$ cat src/rtl/asmodee_boot_seq_if.sv
// Boot sequencer bus: the launch request and mask from the SoC side,
// plus the per-core control lines and status flags back from the sequencer.
interface asmodee_boot_seq_if #(
  parameter int N_CORES = 1
);
  logic               go_i;
  logic [N_CORES-1:0] en_mask_i;
  logic [N_CORES-1:0] core_rst_o;
  logic [N_CORES-1:0] core_boot_o;
  logic [N_CORES-1:0] core_start_o;
  logic               busy_o;
  logic               done_o;

  // SoC side: issues launch requests and observes the core lines
  modport master (
    output go_i, en_mask_i,
    input  core_rst_o, core_boot_o, core_start_o, busy_o, done_o
  );

  // Sequencer side
  modport slave (
    input  go_i, en_mask_i,
    output core_rst_o, core_boot_o, core_start_o, busy_o, done_o
  );
endinterface

$ cat src/rtl/asmodee_boot_seq.sv
// Boot sequencer for Asmodee asynchronous cores: reset hold, boot-address
// load, release, then one (optionally staggered) start pulse per enabled core.
// All core-facing outputs and status flags come straight from flops.
module asmodee_boot_seq #(
  parameter int N_CORES   = 1,
  parameter int RST_CYC   = 10,
  parameter int BOOT_CYC  = 5,
  parameter int START_DLY = 5,
  parameter int START_CYC = 1,
  parameter int STAGGER   = 0,
  parameter bit AUTO_BOOT = 1'b1
) (
  input logic              clk_i,
  input logic              rst_ni,
  asmodee_boot_seq_if.slave bus
);

  // Longest START phase: every core enabled, each one STAGGER after the last.
  localparam int START_MAX = (N_CORES - 1) * STAGGER + START_CYC;
  localparam int MAX_A     = (RST_CYC > BOOT_CYC) ? RST_CYC : BOOT_CYC;
  localparam int MAX_B     = (START_DLY > START_MAX) ? START_DLY : START_MAX;
  localparam int MAX_CNT   = (MAX_A > MAX_B) ? MAX_A : MAX_B;
  localparam int CW        = $clog2(MAX_CNT + 1);

  typedef enum logic [2:0] {
    IDLE,
    RST_HOLD,
    BOOT,
    GAP,
    START,
    RUN
  } state_e;

  state_e             state_q, state_d;
  logic [CW-1:0]      cnt_q, cnt_d;
  logic [N_CORES-1:0] mask_q, mask_d;
  logic [N_CORES-1:0] core_rst_q, core_rst_d;
  logic [N_CORES-1:0] core_boot_q, core_boot_d;
  logic [N_CORES-1:0] core_start_q, core_start_d;
  logic               busy_q, busy_d;
  logic               done_q, done_d;
  logic               launch;
  int                 rise_at [N_CORES];
  int                 start_total;
  int                 start_elapsed;
  int                 n_en;

  // Rise offset of each enabled core within START, and the START phase length.
  always_comb begin
    n_en = 0;
    for (int j = 0; j < N_CORES; j++) begin
      rise_at[j] = n_en * STAGGER;
      if (mask_q[j]) n_en = n_en + 1;
    end
    start_total = (n_en == 0) ? START_CYC : (n_en - 1) * STAGGER + START_CYC;
  end

  // Phase sequencing; a launch (go or auto-boot from IDLE) overrides everything.
  always_comb begin
    state_d = state_q;
    cnt_d   = cnt_q;
    mask_d  = mask_q;
    launch  = bus.go_i || (AUTO_BOOT && (state_q == IDLE));
    if (launch) begin
      state_d = RST_HOLD;
      cnt_d   = CW'(RST_CYC - 1);
      mask_d  = bus.en_mask_i;
    end else begin
      case (state_q)
        RST_HOLD: begin
          if (cnt_q == '0) begin
            state_d = BOOT;
            cnt_d   = CW'(BOOT_CYC - 1);
          end else begin
            cnt_d = cnt_q - CW'(1);
          end
        end
        BOOT: begin
          if (cnt_q == '0) begin
            state_d = GAP;
            cnt_d   = CW'(START_DLY - 1);
          end else begin
            cnt_d = cnt_q - CW'(1);
          end
        end
        GAP: begin
          if (cnt_q == '0) begin
            state_d = START;
            cnt_d   = CW'(start_total - 1);
          end else begin
            cnt_d = cnt_q - CW'(1);
          end
        end
        START: begin
          if (cnt_q == '0) begin
            state_d = RUN;
          end else begin
            cnt_d = cnt_q - CW'(1);
          end
        end
        default: ;
      endcase
    end
  end

  // Next output values derived from the upcoming state so they can be registered.
  always_comb begin
    core_rst_d    = '1;
    core_boot_d   = '0;
    core_start_d  = '0;
    busy_d        = 1'b0;
    done_d        = 1'b0;
    start_elapsed = start_total - 1 - int'(cnt_d);
    case (state_d)
      RST_HOLD: busy_d = 1'b1;
      BOOT: begin
        busy_d      = 1'b1;
        core_boot_d = mask_d;
      end
      GAP: begin
        busy_d     = 1'b1;
        core_rst_d = ~mask_d;
      end
      START: begin
        busy_d     = 1'b1;
        core_rst_d = ~mask_d;
        for (int j = 0; j < N_CORES; j++) begin
          core_start_d[j] = mask_d[j] && (start_elapsed >= rise_at[j]) &&
                            (start_elapsed < rise_at[j] + START_CYC);
        end
      end
      RUN: begin
        done_d     = 1'b1;
        core_rst_d = ~mask_d;
      end
      default: ;
    endcase
  end

  // State, counter, latched mask and registered outputs.
  always_ff @(posedge clk_i or negedge rst_ni) begin
    if (!rst_ni) begin
      state_q      <= IDLE;
      cnt_q        <= '0;
      mask_q       <= '0;
      core_rst_q   <= '1;
      core_boot_q  <= '0;
      core_start_q <= '0;
      busy_q       <= 1'b0;
      done_q       <= 1'b0;
    end else begin
      state_q      <= state_d;
      cnt_q        <= cnt_d;
      mask_q       <= mask_d;
      core_rst_q   <= core_rst_d;
      core_boot_q  <= core_boot_d;
      core_start_q <= core_start_d;
      busy_q       <= busy_d;
      done_q       <= done_d;
    end
  end

  assign bus.core_rst_o   = core_rst_q;
  assign bus.core_boot_o  = core_boot_q;
  assign bus.core_start_o = core_start_q;
  assign bus.busy_o       = busy_q;
  assign bus.done_o       = done_q;

endmodule

$ cat src/flat_wrapper.sv
// flat-port wrapper written by rule: the top's interface ports become plain ports
module asmodee_boot_seq_flat 
#(
  parameter int N_CORES   = 1,
  parameter int RST_CYC   = 10,
  parameter int BOOT_CYC  = 5,
  parameter int START_DLY = 5,
  parameter int START_CYC = 1,
  parameter int STAGGER   = 0,
  parameter bit AUTO_BOOT = 1'b1
)
  (clk_i, rst_ni, bus_go_i, bus_en_mask_i, bus_core_rst_o, bus_core_boot_o, bus_core_start_o, bus_busy_o, bus_done_o);
  asmodee_boot_seq_if #(.N_CORES(N_CORES)) bus_i ();
  input logic clk_i;
  input logic rst_ni;
  input wire logic [$bits(bus_i.go_i)-1:0] bus_go_i;
  input wire logic [$bits(bus_i.en_mask_i)-1:0] bus_en_mask_i;
  output wire logic [$bits(bus_i.core_rst_o)-1:0] bus_core_rst_o;
  output wire logic [$bits(bus_i.core_boot_o)-1:0] bus_core_boot_o;
  output wire logic [$bits(bus_i.core_start_o)-1:0] bus_core_start_o;
  output wire logic [$bits(bus_i.busy_o)-1:0] bus_busy_o;
  output wire logic [$bits(bus_i.done_o)-1:0] bus_done_o;
  assign bus_i.go_i = bus_go_i;
  assign bus_i.en_mask_i = bus_en_mask_i;
  assign bus_core_rst_o = bus_i.core_rst_o;
  assign bus_core_boot_o = bus_i.core_boot_o;
  assign bus_core_start_o = bus_i.core_start_o;
  assign bus_busy_o = bus_i.busy_o;
  assign bus_done_o = bus_i.done_o;
  asmodee_boot_seq #(.N_CORES(N_CORES), .RST_CYC(RST_CYC), .BOOT_CYC(BOOT_CYC), .START_DLY(START_DLY), .START_CYC(START_CYC), .STAGGER(STAGGER), .AUTO_BOOT(AUTO_BOOT)) u_core (.clk_i(clk_i), .rst_ni(rst_ni), .bus(bus_i));
endmodule
$ cat config.mk
export PLATFORM = asap7
export DESIGN_NAME = asmodee_boot_seq_flat
export DESIGN_NICKNAME = d
export VERILOG_FILES = /design/src/rtl/asmodee_boot_seq_if.sv /design/src/rtl/asmodee_boot_seq.sv /design/src/flat_wrapper.sv
export SDC_FILE = /design/constraint.sdc
export NUM_CORES = 1
export LEC_CHECK = 0
export ABC_AREA = 1
export CAP_MARGIN = 15
export CORE_UTILIZATION = 55
export CORNER = BC
export DETAILED_ROUTE_END_ITERATION = 8
export DONT_BUFFER_PORTS = 1
export PLACE_DENSITY = 0.73
export SYNTH_ARGS = -nofsm -noshare
export SYNTH_HDL_FRONTEND = slang
export SYNTH_SLANG_ARGS = --single-unit
$ cat constraint.sdc
# times in ps, capacitances in fF
create_clock -name clk_i -period 260 [get_ports clk_i]
set_input_delay 52 -clock clk_i [delete_from_list [all_inputs] [get_ports clk_i]]
set_output_delay 52 -clock clk_i [all_outputs]
set_load 0.5 [all_outputs]
-- Word-level counts from Yosys, hierarchy flattened
Cells that the tools add are included.
- word-level logic and storage cells: 47
- output and inout port bits: 5
- bits in registers: 13
- bits of input ports: 4
- bitwise gates (word level): 1
- equality and inequality tests: 9
- reduce and logical (&&, ||, !) cells: 8
- mux-type cells: 17
- $lt $le $gt $ge: 2
- add/sub/neg operators: 2
- operator list (operator ; number):
    32-bit by 1-bit greater-or-equal comparator with 1-bit output, second input constant ; 1
    32-bit by 2-bit < comparator with 1-bit output, second input constant ; 1
    4-bit 2-to-1 mux ; 4
    3-bit 2-to-1 mux ; 5
    3-bit by 2-bit equality test with 1-bit output, second input constant ; 4
    3-bit one-hot mux with 4 select lines ; 1
    4-bit one-hot mux with 3 select lines ; 1
    3-bit equality test, second input constant ; 3
    3-bit by 1-bit equality test with 1-bit output, second input constant ; 2
    1-bit 2-to-1 mux ; 6
    1-bit by 4-bit subtractor with 5-bit output, first input constant ; 1
    4-bit logical NOT ; 1
    4-bit OR reduction ; 1
    4-bit by 1-bit subtractor with 4-bit output, second input constant ; 1
    3-bit logical NOT ; 1
    3-bit OR reduction ; 1
    1-bit logical AND ; 2
    2-bit OR reduction ; 1
    1-bit logical OR ; 1
    1-bit NOT ; 1

-- Depth between registers and ports, before layout
Gate-level depths: netlist of run 1.
- depth after elaboration: 9
- mapped depth: 8
- mapped depth without buffers: 7

-- Least setup slack after synthesis of run 1
No wires, ideal clock.
- kind: register to register
- from: register u_core.cnt_q[0]
- to: register u_core.core_rst_q (netlist: u_core.bus.core_rst_o)
- buffers on the path: 0
- cell stages (with the launch flop): 8
- required time: 245.0 ps
- setup time: 15.0 ps
- slack: 67.0 ps
- arrival time: 178.0 ps
- clock period less this slack: 193.0 ps
- path through: DFFASRHQNx1 NAND2x1 NOR2x1 NAND2x1 XNOR2x2 NAND2x2 OAI21x1 NAND2x1
- cells in the longest elaborated chain, start to end: 7
- elaborated cells on any way between the ends: 12
- those cells by class: eq/ne: 3; mux: 7; reduce/logical: 2
- RTL lines (item ; line ; text):
    start: declaration ; asmodee_boot_seq.sv:35 ; logic [CW-1:0] cnt_q, cnt_d;
    start signal: assignment ; asmodee_boot_seq.sv:153 ; cnt_q <= cnt_d;
    4-bit logical NOT * ; -- ;
    3-bit 2-to-1 mux (on tied branches) ; -- ;
    3-bit one-hot mux with 4 select lines * ; asmodee_boot_seq.sv:69 ; case (state_q)
    3-bit 2-to-1 mux * ; asmodee_boot_seq.sv:64 ; if (launch) begin
    3-bit by 2-bit equality test with 1-bit output or 3-bit equality test (tied branches) ; asmodee_boot_seq.sv:114 ; case (state_d)
    3-bit OR reduction (no line) * ; -- ;
    1-bit 2-to-1 mux * ; -- ;
    net u_core.core_rst_d ; asmodee_boot_seq.sv:37 ; logic [N_CORES-1:0] core_rst_q, core_rst_d;
    end signal: assignment ; asmodee_boot_seq.sv:155 ; core_rst_q <= core_rst_d;
    end: declaration ; asmodee_boot_seq.sv:37 ;
Mark *: on every way through the listed nets, which the timed path passes. The rest lies on a longest branch.

-- Worst setup path in the final report of run 1
Same ends and word-level chain as after synthesis.

==> summary.md, run 1 <==
| Metric | Value |
|---|---|
| # IOs | 9 |
| Num CTS Buffers | 3 |
| FMAX | 4800 MHz |
| Worst R2R Start | u_core.cnt_q[0] |
| Setup crit start kind | register |
| CTS clk-pin slew, worst paths | 18 ps |
| Post-CTS setup repair buffer count | 0 |
| P per Cell Area | 17000 nW/um^2 |
| Fillcell total | 92 |
| Worst r2r path cells | 7 |
| Outcome | finished clean |
| Routed WL | 171 um |
| Clock Skew | 2.68 ps |
| Final #Nets | 105 |
| Worst setup path startpoint | u_core.cnt_q[0] |
| Detailed Place HPWL | 133 um |
| Port Buffers | 0 |
| Core area | 19.8 um^2 |
| Largest net degree at the start of global routing | 11 |
| H-tree depth | 1 |
| Worst slew pin tran | 85.5 ps |
| Die X-Extent | 6.63 um |
| RSZ-0062 raised after global routing | false |
| P_int | 0.131 mW |
| Leakage | 6.44 nW |
| Worst slew margin | 73.3% |
| Root Buffer | BUFx2 |
| Sum Neg Setup Slack | 0 ps |
| GRT Util Overall | 5.37% |
| DR DRC count | 0 |
| R2R setup slack | 52 ps |
| Detail Route Antenna Nets | 0 |
| Most frequent cells in the layout | 13 x DFFASRHQNx1, 13 x TIEHIx1, 12 x INVx1 |
| Post-Syn Area | 11.8 um^2 |
| Starting Density | 59.4% |
| Wire per inst | 1.30 um |
| Seq cells post-synth | 13 |
| Comb power frac | 42.9% |
| Synth warnings | 1 |
| Sequential fraction of the synthesis area | 41.8% |
| Hold Fails Final Rpt | 0 |
| Worst Hold Class | in -> async |
| CTS resizes | 0 |
| Crit. End Element | register |
| CP Data Required Time | 277 ps |
| Longest Clk Path Bufs | 2 |
| Final setup vio count | 0 |
| Switching power | 0.100 mW |
| Seq pwr share | 37.5% |
| Hold_buf cts | 1 |
| Reg-to-Reg End | u_core.bus.core_rst_o |
| Die Ht | 6.63 um |
| Via Count | 671 |
| Area growth, synth to finish | 15.6% |
| Fin crit share | 80.1% |
| Finished Core Util | 68.7% |
| Crit Path Category | reg -> reg |
| Synth cell types | 18 |
| VDD IR max | 5.18 mV |
| First-pass GRT wire length | 287 um |
| Post-layout minimum cycle time | 208 ps |
| Die area | 43.9 um^2 |
| Syn Area/Cell | 0.144 um^2 |
| Synth Instances | 82 |
| First-pass DRT Iterations | 2 |
| Fin area | 13.6 um^2 |
| Clock latency on the worst-skew pair | 31 ps |
| Setup crit end | u_core.bus.core_rst_o |
| Clock tree sinks | 13 |
| Slew Viols, Final | 0 |
| Placed Area | 13.2 um^2 |
| Grt ovf | 0 |
| Sw Share | 43.2% |
| CTS tree | done |
| DRT iter0 DRCs | 3 |
| Max cap viols | 0 |
| Vias per inst | 5.08 |
| Crit path max fanout | 6 |
| Clock share of power | 19.5% |
| Worst Path Arrival | 225 ps |
| Num rows | 16 |
| Diodes inserted | 0 |
| Number of global-route vias before repair | 684 |
| Routability cong. | 0.489 |
| Layout cell share with drive strength beyond 1 | 21.0% |
flip-flops by register name, summed over array words and instances, names as in the netlist:
name                     cells
u_core.bus.core_start_o      1
u_core.bus.busy_o            1
u_core.state_q               3
u_core.cnt_q                 4
u_core.bus.done_o            1
u_core.bus.core_rst_o        1
u_core.bus.core_boot_o       1
u_core.mask_q                1
worst min-delay path by stage:
stage | from | endpoint | cells past startpoint
2_1_floorplan | rst_ni | u_core.bus.core_rst_o | 0
3_3_place_gp | rst_ni | u_core.bus.core_rst_o | 0
3_5_place_dp | rst_ni | u_core.bus.core_rst_o | 0
4_1_cts | rst_ni | u_core.mask_q | 0
5_1_grt | rst_ni | u_core.bus.done_o | 1
6_report | rst_ni | u_core.mask_q | 1
cells by family after synthesis:
| family | count (synthesis) | share of synthesized area (%) |
|---|---|---|
| simple gates | 33 | 29.7 |
| buf+inv | 16 | 7.18 |
| compound gates | 13 | 12.7 |
| flops | 13 | 41.8 |
| xor+xnor | 6 | 8.17 |
| other cells | 1 | 0.371 |
final cells by class:
class / instances / area, um^2 / area share [%]
clock buffers: 4 / 0.292 / 2.14
flip-flops and latches: 13 / 4.93 / 36.2
well taps: 32 / 0.933 / 6.85
inverters: 15 / 0.700 / 5.14
multi-input cells: 52 / 5.96 / 43.8
repair buffers: 3 / 0.233 / 1.71
tie cells: 13 / 0.569 / 4.18
routing by layer:
layer / routed length (um) / vias up / GRT usage, %
M7: 0 / - / 0
M6: 0 / 0 / 0
M5: 7 / 0 / 2.51
M4: 13 / 10 / 2.06
M3: 88 / 27 / 11.5
M2: 61 / 363 / 10.2
M1: - / 271 / -
critical path, stage by stage, from the launching register on:
cell and delay [ps]:
DFFASRHQNx1 58, NAND2x1 21, NOR2x1 28, NAND2x1 21, XNOR2x2 34, NAND2x2 12
OAI21x1 11, NAND2x1 8
synth_stat cells:
cell	count	area, um^2
DFFASRHQNx1	13	4.93
INVx1	12	0.525
NAND2x1	11	0.962
NOR2x1	11	0.962
AOI21x1	8	0.933
NAND3x1	4	0.642
OAI21x1	4	0.467
XOR2x2	4	0.642
INVx2	3	0.175
NAND2x2	2	0.292
NOR3x1	2	0.321
XNOR2x2	2	0.321
AND3x1	1	0.0875
BUFx6f	1	0.146
NOR2x2	1	0.146
OA21x2	1	0.102
OR2x2	1	0.0875
TIEHIx1	1	0.0437
through the flow:
| stage | worst slack, ps | hold WS [ps] | power (mW) | std cells |
|---|---|---|---|---|
| detailed placement | 57.9 | 30.2 | 0.186 | 126 |
| finish | 51.9 | 15.1 | 0.231 | 132 |
| global placement | 58.8 | 30.7 | 0.186 | 126 |
| floorplan | 67.0 | 26.2 | 0.180 | 94 |
| CTS | 52.6 | 1.22 | 0.232 | 131 |
| global route | 46.6 | 13.9 | 0.241 | 132 |
power groups by stage:
stage               registers [mW]  logic (mW)  clock network, mW
CTS                         0.0872      0.0986             0.0460
global placement            0.0886      0.0969                  0
global route                0.0878       0.104             0.0488
floorplan                   0.0866      0.0932                  0
finish                      0.0869      0.0994             0.0452
detailed placement          0.0889      0.0972                  0
(Power assumes the default switching activity.)
==> run 2: changes to the inputs <==
- ABC_AREA: 1 -> 0
- clock period: 260 -> 205 ps (I/O delays scaled with it)
==> summary.md, run 2 <==
| Metric | Value |
|---|---|
| Outcome | finished clean |
| Worst Path Arrival | 209 ps (-16 ps) |
| Die X-Extent | 6.69 um (+0.94%) |
| Setup crit start kind | register |
| Fillcell total | 121 (+32%) |
| Area growth, synth to finish | 14.6% |
| # IOs | 9 (unchanged) |
| Longest Clk Path Bufs | 2 (unchanged) |
| First-pass DRT Iterations | 2 (unchanged) |
| Final #Nets | 108 (+2.9%) |
| Post-CTS setup repair buffer count | 0 (unchanged) |
| Core area | 21.3 um^2 (+7.5%) |
| Sequential fraction of the synthesis area | 40.7% (-1.1 points) |
| GRT Util Overall | 5.75% (+0.38 points) |
| Num rows | 17 (+1) |
| Synth warnings | 1 (unchanged) |
| Most frequent cells after synthesis | 13 x DFFASRHQNx1, 12 x INVx1, 8 x AO21x1 |
| Post-Syn Area | 12.1 um^2 (+2.7%) |
| Crit. End Element | register |
| Cells along the critical path | AND2x2 > XNOR2x2 > OA31x2 > OA211x2 > AND4x1 |
| Starting Density | 56.8% (-2.6 points) |
| Vias per inst | 5.74 (+13%) |
| Synth cell types | 30 (+12) |
| FMAX | 5220 MHz (+8.6%) |
| Top area cells in the synthesized netlist | DFFASRHQNx1 41%, BUFx6f 6.0%, AO21x1 5.8%, INVx1 4.3%, NOR2x1 3.6% |
| Sum Neg Setup Slack | 0 ps (unchanged) |
| Worst slew margin | 83.3% (+10 points) |
| CP Data Required Time | 223 ps (-54 ps) |
| Hold Fails Final Rpt | 0 (unchanged) |
| Crit path max fanout | 7 (+1) |
| Layout cell share with drive strength beyond 1 | 33.0% (+12 points) |
| Clock latency on the worst-skew pair | 30 ps (about the same) |
| Slew Viols, Final | 0 (unchanged) |
| Most used DFF post-synth | DFFASRHQNx1 |
| Wire per inst | 1.38 um (+6.5%) |
| Die Ht | 6.69 um (+0.94%) |
| Clock Skew | 1.87 ps (-0.811 ps) |
| Largest net degree at the start of global routing | 14 (+3) |
| Post-synth ARST share | 100% (unchanged) |
| Grt ovf | 0 (unchanged) |
| RSZ-0062 raised after global routing | false |
| Slowest-stage cell, CP | DFFASRHQNx1 |
| DR DRC count | 0 (unchanged) |
| Syn Area/Cell | 0.144 um^2 (+0.27%) |
| Worst Hold Class | in -> reg |
| Root Buffer | BUFx2 |
| Final setup vio count | 0 (unchanged) |
| Post-synth top area cell | DFFASRHQNx1 |
| Most frequent cells in the layout | 13 x DFFASRHQNx1, 13 x TIEHIx1, 12 x INVx1 |
| Worst slew pin tran | 53.4 ps (-32.2 ps) |
| Largest regs | u_core.cnt_q (4), u_core.state_q (3) |
| Die area | 44.8 um^2 (+1.9%) |
| Seq cells post-synth | 13 (unchanged) |
| Clock tree sinks | 13 (unchanged) |
| Fin crit share | 93.5% (+13 points) |
| Port Buffers | 0 (unchanged) |
| Num CTS Buffers | 3 (unchanged) |
| Detail Route Antenna Nets | 0 (unchanged) |
| P per Cell Area | 13700 nW/um^2 (-19%) |
| H-tree depth | 1 (unchanged) |
| Number of global-route vias before repair | 720 (+5.3%) |
| Detailed Place HPWL | 153 um (+15%) |
| CTS clk-pin slew, worst paths | 17 ps (about the same) |
| Via Count | 786 (+17%) |
| Most numerous cell in the Yosys netlist | DFFASRHQNx1 |
| First-pass GRT wire length | 318 um (+11%) |
| Routed WL | 189 um (+11%) |
| CTS tree | done |
| Largest register FFs | 4 (unchanged) |
| DRT iter0 DRCs | 20 (+17) |
| Diodes inserted | 0 (unchanged) |
| VDD IR max | 4.39 mV (-15%) |
| Leakage | 7.28 nW (+13%) |
| Max cap viols | 0 (unchanged) |
| Max stage delay on crit path | 63 ps (+5 ps) |
| Biggest register | u_core.cnt_q |
| Worst hold slack | 2.65 ps (-12.4 ps) |
| Post-synth top area share | 40.7% (-1.1 points) |
| Post-layout minimum cycle time | 192 ps (-16.5 ps) |
| Routability cong. | 0.487 (-0.43%) |
| Synth Instances | 84 (+2.4%) |
| Crit Path Category | reg -> reg |
[run 2: cell count changes in the layout (fill, tap and decap cells not counted), moves of 3 or more]
| cell | before | now |
|---|---|---|
| AO21x1 | 0 | 8 |
| AOI21x1 | 8 | 0 |
| NAND2x1 | 11 | 4 |
| BUFx3 | 1 | 7 |
| NOR2x1 | 11 | 5 |
| NAND3x1 | 4 | 0 |
| AND2x2 | 0 | 3 |
| OA211x2 | 0 | 3 |
| XOR2x2 | 4 | 1 |
[run 2: repair_timing]
item,CTS,global route
hold buffers,1,0
endpoints found under the hold margin,13,0
gates resized for setup,0,0
[run 2: worst paths after layout]
| path | start | endpoint | slack [ps] | cells after the start |
|---|---|---|---|---|
| max | u_core.state_q[1] | u_core.bus.core_start_o | 13 | 5 |
| min | bus_go_i | u_core.bus.done_o | 3 | 1 |
| max reg2reg | u_core.state_q[1] | u_core.bus.core_start_o | 13 | 5 |
| min reg2reg | u_core.mask_q | u_core.bus.core_rst_o | 51 | 2 |
| max in group asynchronous | rst_ni | u_core.bus.core_rst_o | 168 | 1 |
| min in group asynchronous | rst_ni | u_core.cnt_q[2] | 12 | 1 |
[run 2: worst max-delay path, delay by kind of cell, from the launching register on]
| family | cells | cell delay (ps) |
|---|---|---|
| xor+xnor | 1 | 23 |
| flops | 1 | 63 |
| simple gates | 2 | 49 |
| compound gates | 2 | 43 |
[run 2: final cells by class]
type / count / area (um^2) / share of cell area [%]
inverter: 13 / 0.583 / 4.21
tie: 13 / 0.569 / 4.10
tap: 34 / 0.991 / 7.15
sequential: 13 / 4.93 / 35.5
multi-input combinational: 52 / 5.82 / 42.0
timing repair buffer: 8 / 0.685 / 4.94
clock buffer: 4 / 0.292 / 2.10
[run 2: metrics by stage]
stage	power, mW	cells	instance area [um^2]	worst slack (ps)	utilization [%]
after floorplan	0.131	96	12.6	29.3	-
after global placement	0.133	132	13.5	18.5	63.3
after detailed placement	0.133	132	13.5	16.6	63.3
after CTS	0.190	137	13.9	14.0	65.0
after global routing	0.195	137	13.9	9.92	65.0
final	0.190	137	13.9	13.3	65.0
[run 2: kinds of logic after synthesis]
logic type      count (synthesis)  synth area share [%]
fa+ha+maj                       1                  1.08
compound gates                 19                  18.4
flops                          13                  40.7
simple gates                   28                  23.1
xor+xnor                        4                  5.42
buf+inv                        18                  10.8
other cells                     1                 0.361
[run 2: per-layer routing]
metal | global-route usage, % | part of all wire (%) | routed length (um) | vias up
M6 | 0 | 0 | 0 | 0
M3 | 11.5 | 49 | 93 | 43
M5 | 2.09 | 1.6 | 3 | 0
M2 | 12.9 | 39 | 73 | 436
M4 | 1.75 | 9.5 | 18 | 10
M7 | 0 | 0 | 0 | -
M1 | - | - | - | 297
[run 2: power by group]
part	internal, mW	switching (mW)	total (mW)
Sequential	0.0752	0.00669	0.0819
Combinational	0.0268	0.0251	0.0519
Clock	0.0259	0.0303	0.0562
Total	0.128	0.0621	0.190
==> run 3: changes to the inputs <==
- clock period: 205 -> 220 ps (I/O delays scaled with it)
==> summary.md, run 3 (synthesis gave the netlist of run 2 again) <==
| Metric | Value |
|---|---|
| Hold_buf cts | 1 (unchanged) |
| Biggest register | u_core.cnt_q |
| VDD IR max | 3.49 mV (-21%) |
| Diodes inserted | 0 (unchanged) |
| Worst r2r path cells | 5 (unchanged) |
| Reg-to-Reg End | u_core.bus.core_start_o |
| Clock tree sinks | 13 (unchanged) |
| RSZ-0062 raised after global routing | false |
| Final #Nets | 103 (-4.6%) |
| Worst setup path startpoint | u_core.state_q[1] |
| Layout cell share with drive strength beyond 1 | 29.6% (-3.4 points) |
| Die area | 44.8 um^2 (unchanged) |
| Sum Neg Setup Slack | 0 ps (unchanged) |
| Largest regs | u_core.cnt_q (4), u_core.state_q (3) |
| M3 WL post-DR | 88 um (-5.4%) |
| Core area | 21.3 um^2 (unchanged) |
| First-pass GRT wire length | 300 um (-5.7%) |
| P_int | 0.116 mW (-9.2%) |
| Seq pwr share | 45.5% (+2.4 points) |
| Grt ovf | 0 (unchanged) |
| Clock share of power | 30.2% (+0.6 points) |
| CTS tree | done |
| Worst Hold Class | in -> reg |
| Pre-CTS setup slack | 27.7 ps (+11.1 ps) |
| Post-layout minimum cycle time | 197 ps (+4.92 ps) |
| Routed WL | 184 um (-2.6%) |
| Worst slew margin | 81.8% (-1.5 points) |
| Largest register FFs | 4 (unchanged) |
| Longest Clk Path Bufs | 2 (unchanged) |
| Most frequent cells in the layout | 13 x DFFASRHQNx1, 13 x TIEHIx1, 12 x INVx1 |
| Crit Path Category | reg -> reg |
| Switching power | 0.0568 mW (-8.6%) |
| DR DRC count | 0 (unchanged) |
| Crit. path cell count | 5 (unchanged) |
| Clock Skew | 1.81 ps (-0.0612 ps) |
| Setup crit start kind | register |
| Detail Route Antenna Nets | 0 (unchanged) |
| Cells along the critical path | AND2x2 > XNOR2x2 > AND3x1 > OA211x2 > AND4x1 |
| Die Ht | 6.69 um (unchanged) |
| Setup crit end | u_core.bus.core_start_o |
| Root Buffer | BUFx2 |
| Max cap viols | 0 (unchanged) |
| DRT iter0 DRCs | 6 (-70%) |
| Wire per inst | 1.39 um (+1.0%) |
| Die X-Extent | 6.69 um (unchanged) |
| Vias per inst | 5.56 (-3.1%) |
| Num CTS Buffers | 3 (unchanged) |
| Fin worst setup slack | 23.4 ps (+10.1 ps) |
| Hold Fails Final Rpt | 0 (unchanged) |
| Post-CTS setup repair buffer count | 0 (unchanged) |
| # IOs | 9 (unchanged) |
| Outcome | finished clean |
| Detailed Place HPWL | 147 um (-3.7%) |
| M4 wire len | 23 um (+28%) |
| Crit. End Element | register |
| Crit path max fanout | 7 (unchanged) |
| Leakage | 6.74 nW (-7.3%) |
| Fin crit share | 89.4% (-4.1 points) |
| Comb power frac | 24.3% (-3.0 points) |
| Max stage delay on crit path | 65 ps (+2 ps) |
| Starting Density | 56.8% (unchanged) |
| Slew Viols, Final | 0 (unchanged) |
| CP bufs+invs | 0 (unchanged) |
| Sw Share | 32.8% (+0.15 points) |
| GRT Util Overall | 5.65% (-0.10 points) |
| Num rows | 17 (unchanged) |
| R2R setup slack | 23 ps (+10 ps) |
| Slowest-stage cell, CP | DFFASRHQNx1 |
| CTS clk-pin slew, worst paths | 17 ps (about the same) |
| First-pass DRT Iterations | 4 (+2) |
| Port Buffers | 0 (unchanged) |
| Via Count | 734 (-6.6%) |
| H-tree depth | 1 (unchanged) |
| Number of global-route vias before repair | 659 (-8.5%) |
| Worst R2R Start | u_core.state_q[1] |
| CP Data Required Time | 237 ps (+15 ps) |
| Clock latency on the worst-skew pair | 30 ps (about the same) |
| Worst Path Arrival | 214 ps (+5 ps) |
| Worst slew pin tran | 58.2 ps (+4.85 ps) |
| Routability cong. | 0.494 (+1.3%) |
| DRT M2 WL | 66 um (-9.6%) |
| Area growth, synth to finish | 11.0% |
| Crit-path leading delay family | simple AND/OR/NAND/NOR gates |
| Final setup vio count | 0 (unchanged) |
| FMAX | 5090 MHz (-2.5%) |
| CTS resizes | 0 (unchanged) |
| P per Cell Area | 12900 nW/um^2 (-6.0%) |
| Largest net degree at the start of global routing | 14 (unchanged) |
[run 3: changes by cell type in the layout (fill, tap and decap cells not counted), sizes merged]
cell and delta:
BUF -5
[run 3: power by group through the flow]
stage,clock (mW),combinational (mW),sequential (mW)
2_1_floorplan,0,0.0452,0.0767
3_3_place_gp,0,0.0396,0.0803
3_5_place_dp,0,0.0396,0.0804
4_1_cts,0.0534,0.0418,0.0786
5_1_grt,0.0558,0.0438,0.0792
6_report,0.0523,0.0420,0.0786
[run 3: routing by layer]
| layer | share of wire, % | vias up | GRT usage [%] |
|---|---|---|---|
| M1 | - | 287 | - |
| M2 | 36 | 397 | 12.7 |
| M3 | 48 | 44 | 9.96 |
| M4 | 13 | 6 | 2.33 |
| M5 | 3.3 | 0 | 3.18 |
| M6 | 0 | 0 | 0 |
| M7 | 0 | - | 0 |
[run 3: metrics by stage]
stage | instances | util, % | hold WS, ps | cell area, um^2 | power (mW)
finish | 132 | 63.0 | 5.23 | 13.4 | 0.173
global route | 132 | 63.0 | 3.95 | 13.4 | 0.179
CTS | 132 | 63.0 | 5.49 | 13.4 | 0.174
detailed placement | 127 | 61.3 | 20.9 | 13.1 | 0.120
global placement | 127 | 61.3 | 20.5 | 13.1 | 0.120
floorplan | 96 | - | 18.2 | 12.6 | 0.122
[run 3: cell type report]
| cell class | instances | area [um^2] |
|---|---|---|
| sequential | 13 | 4.93 |
| timing repair buffer | 3 | 0.248 |
| inverter | 13 | 0.583 |
| tie | 13 | 0.569 |
| tap | 34 | 0.991 |
| clock buffer | 4 | 0.292 |
| fill | 110 | 7.89 |
| multi-input combinational | 52 | 5.82 |
[run 3: worst min path at each step]
stage                  start                     to  slack (ps)  cells past startpoint
finish              bus_go_i      u_core.bus.done_o           5                      1
global route        bus_go_i      u_core.bus.done_o           4                      1
CTS                 bus_go_i      u_core.state_q[2]           5                      1
global placement      rst_ni  u_core.bus.core_rst_o          20                      0
floorplan             rst_ni  u_core.bus.core_rst_o          18                      0
detailed placement    rst_ni  u_core.bus.core_rst_o          21                      0
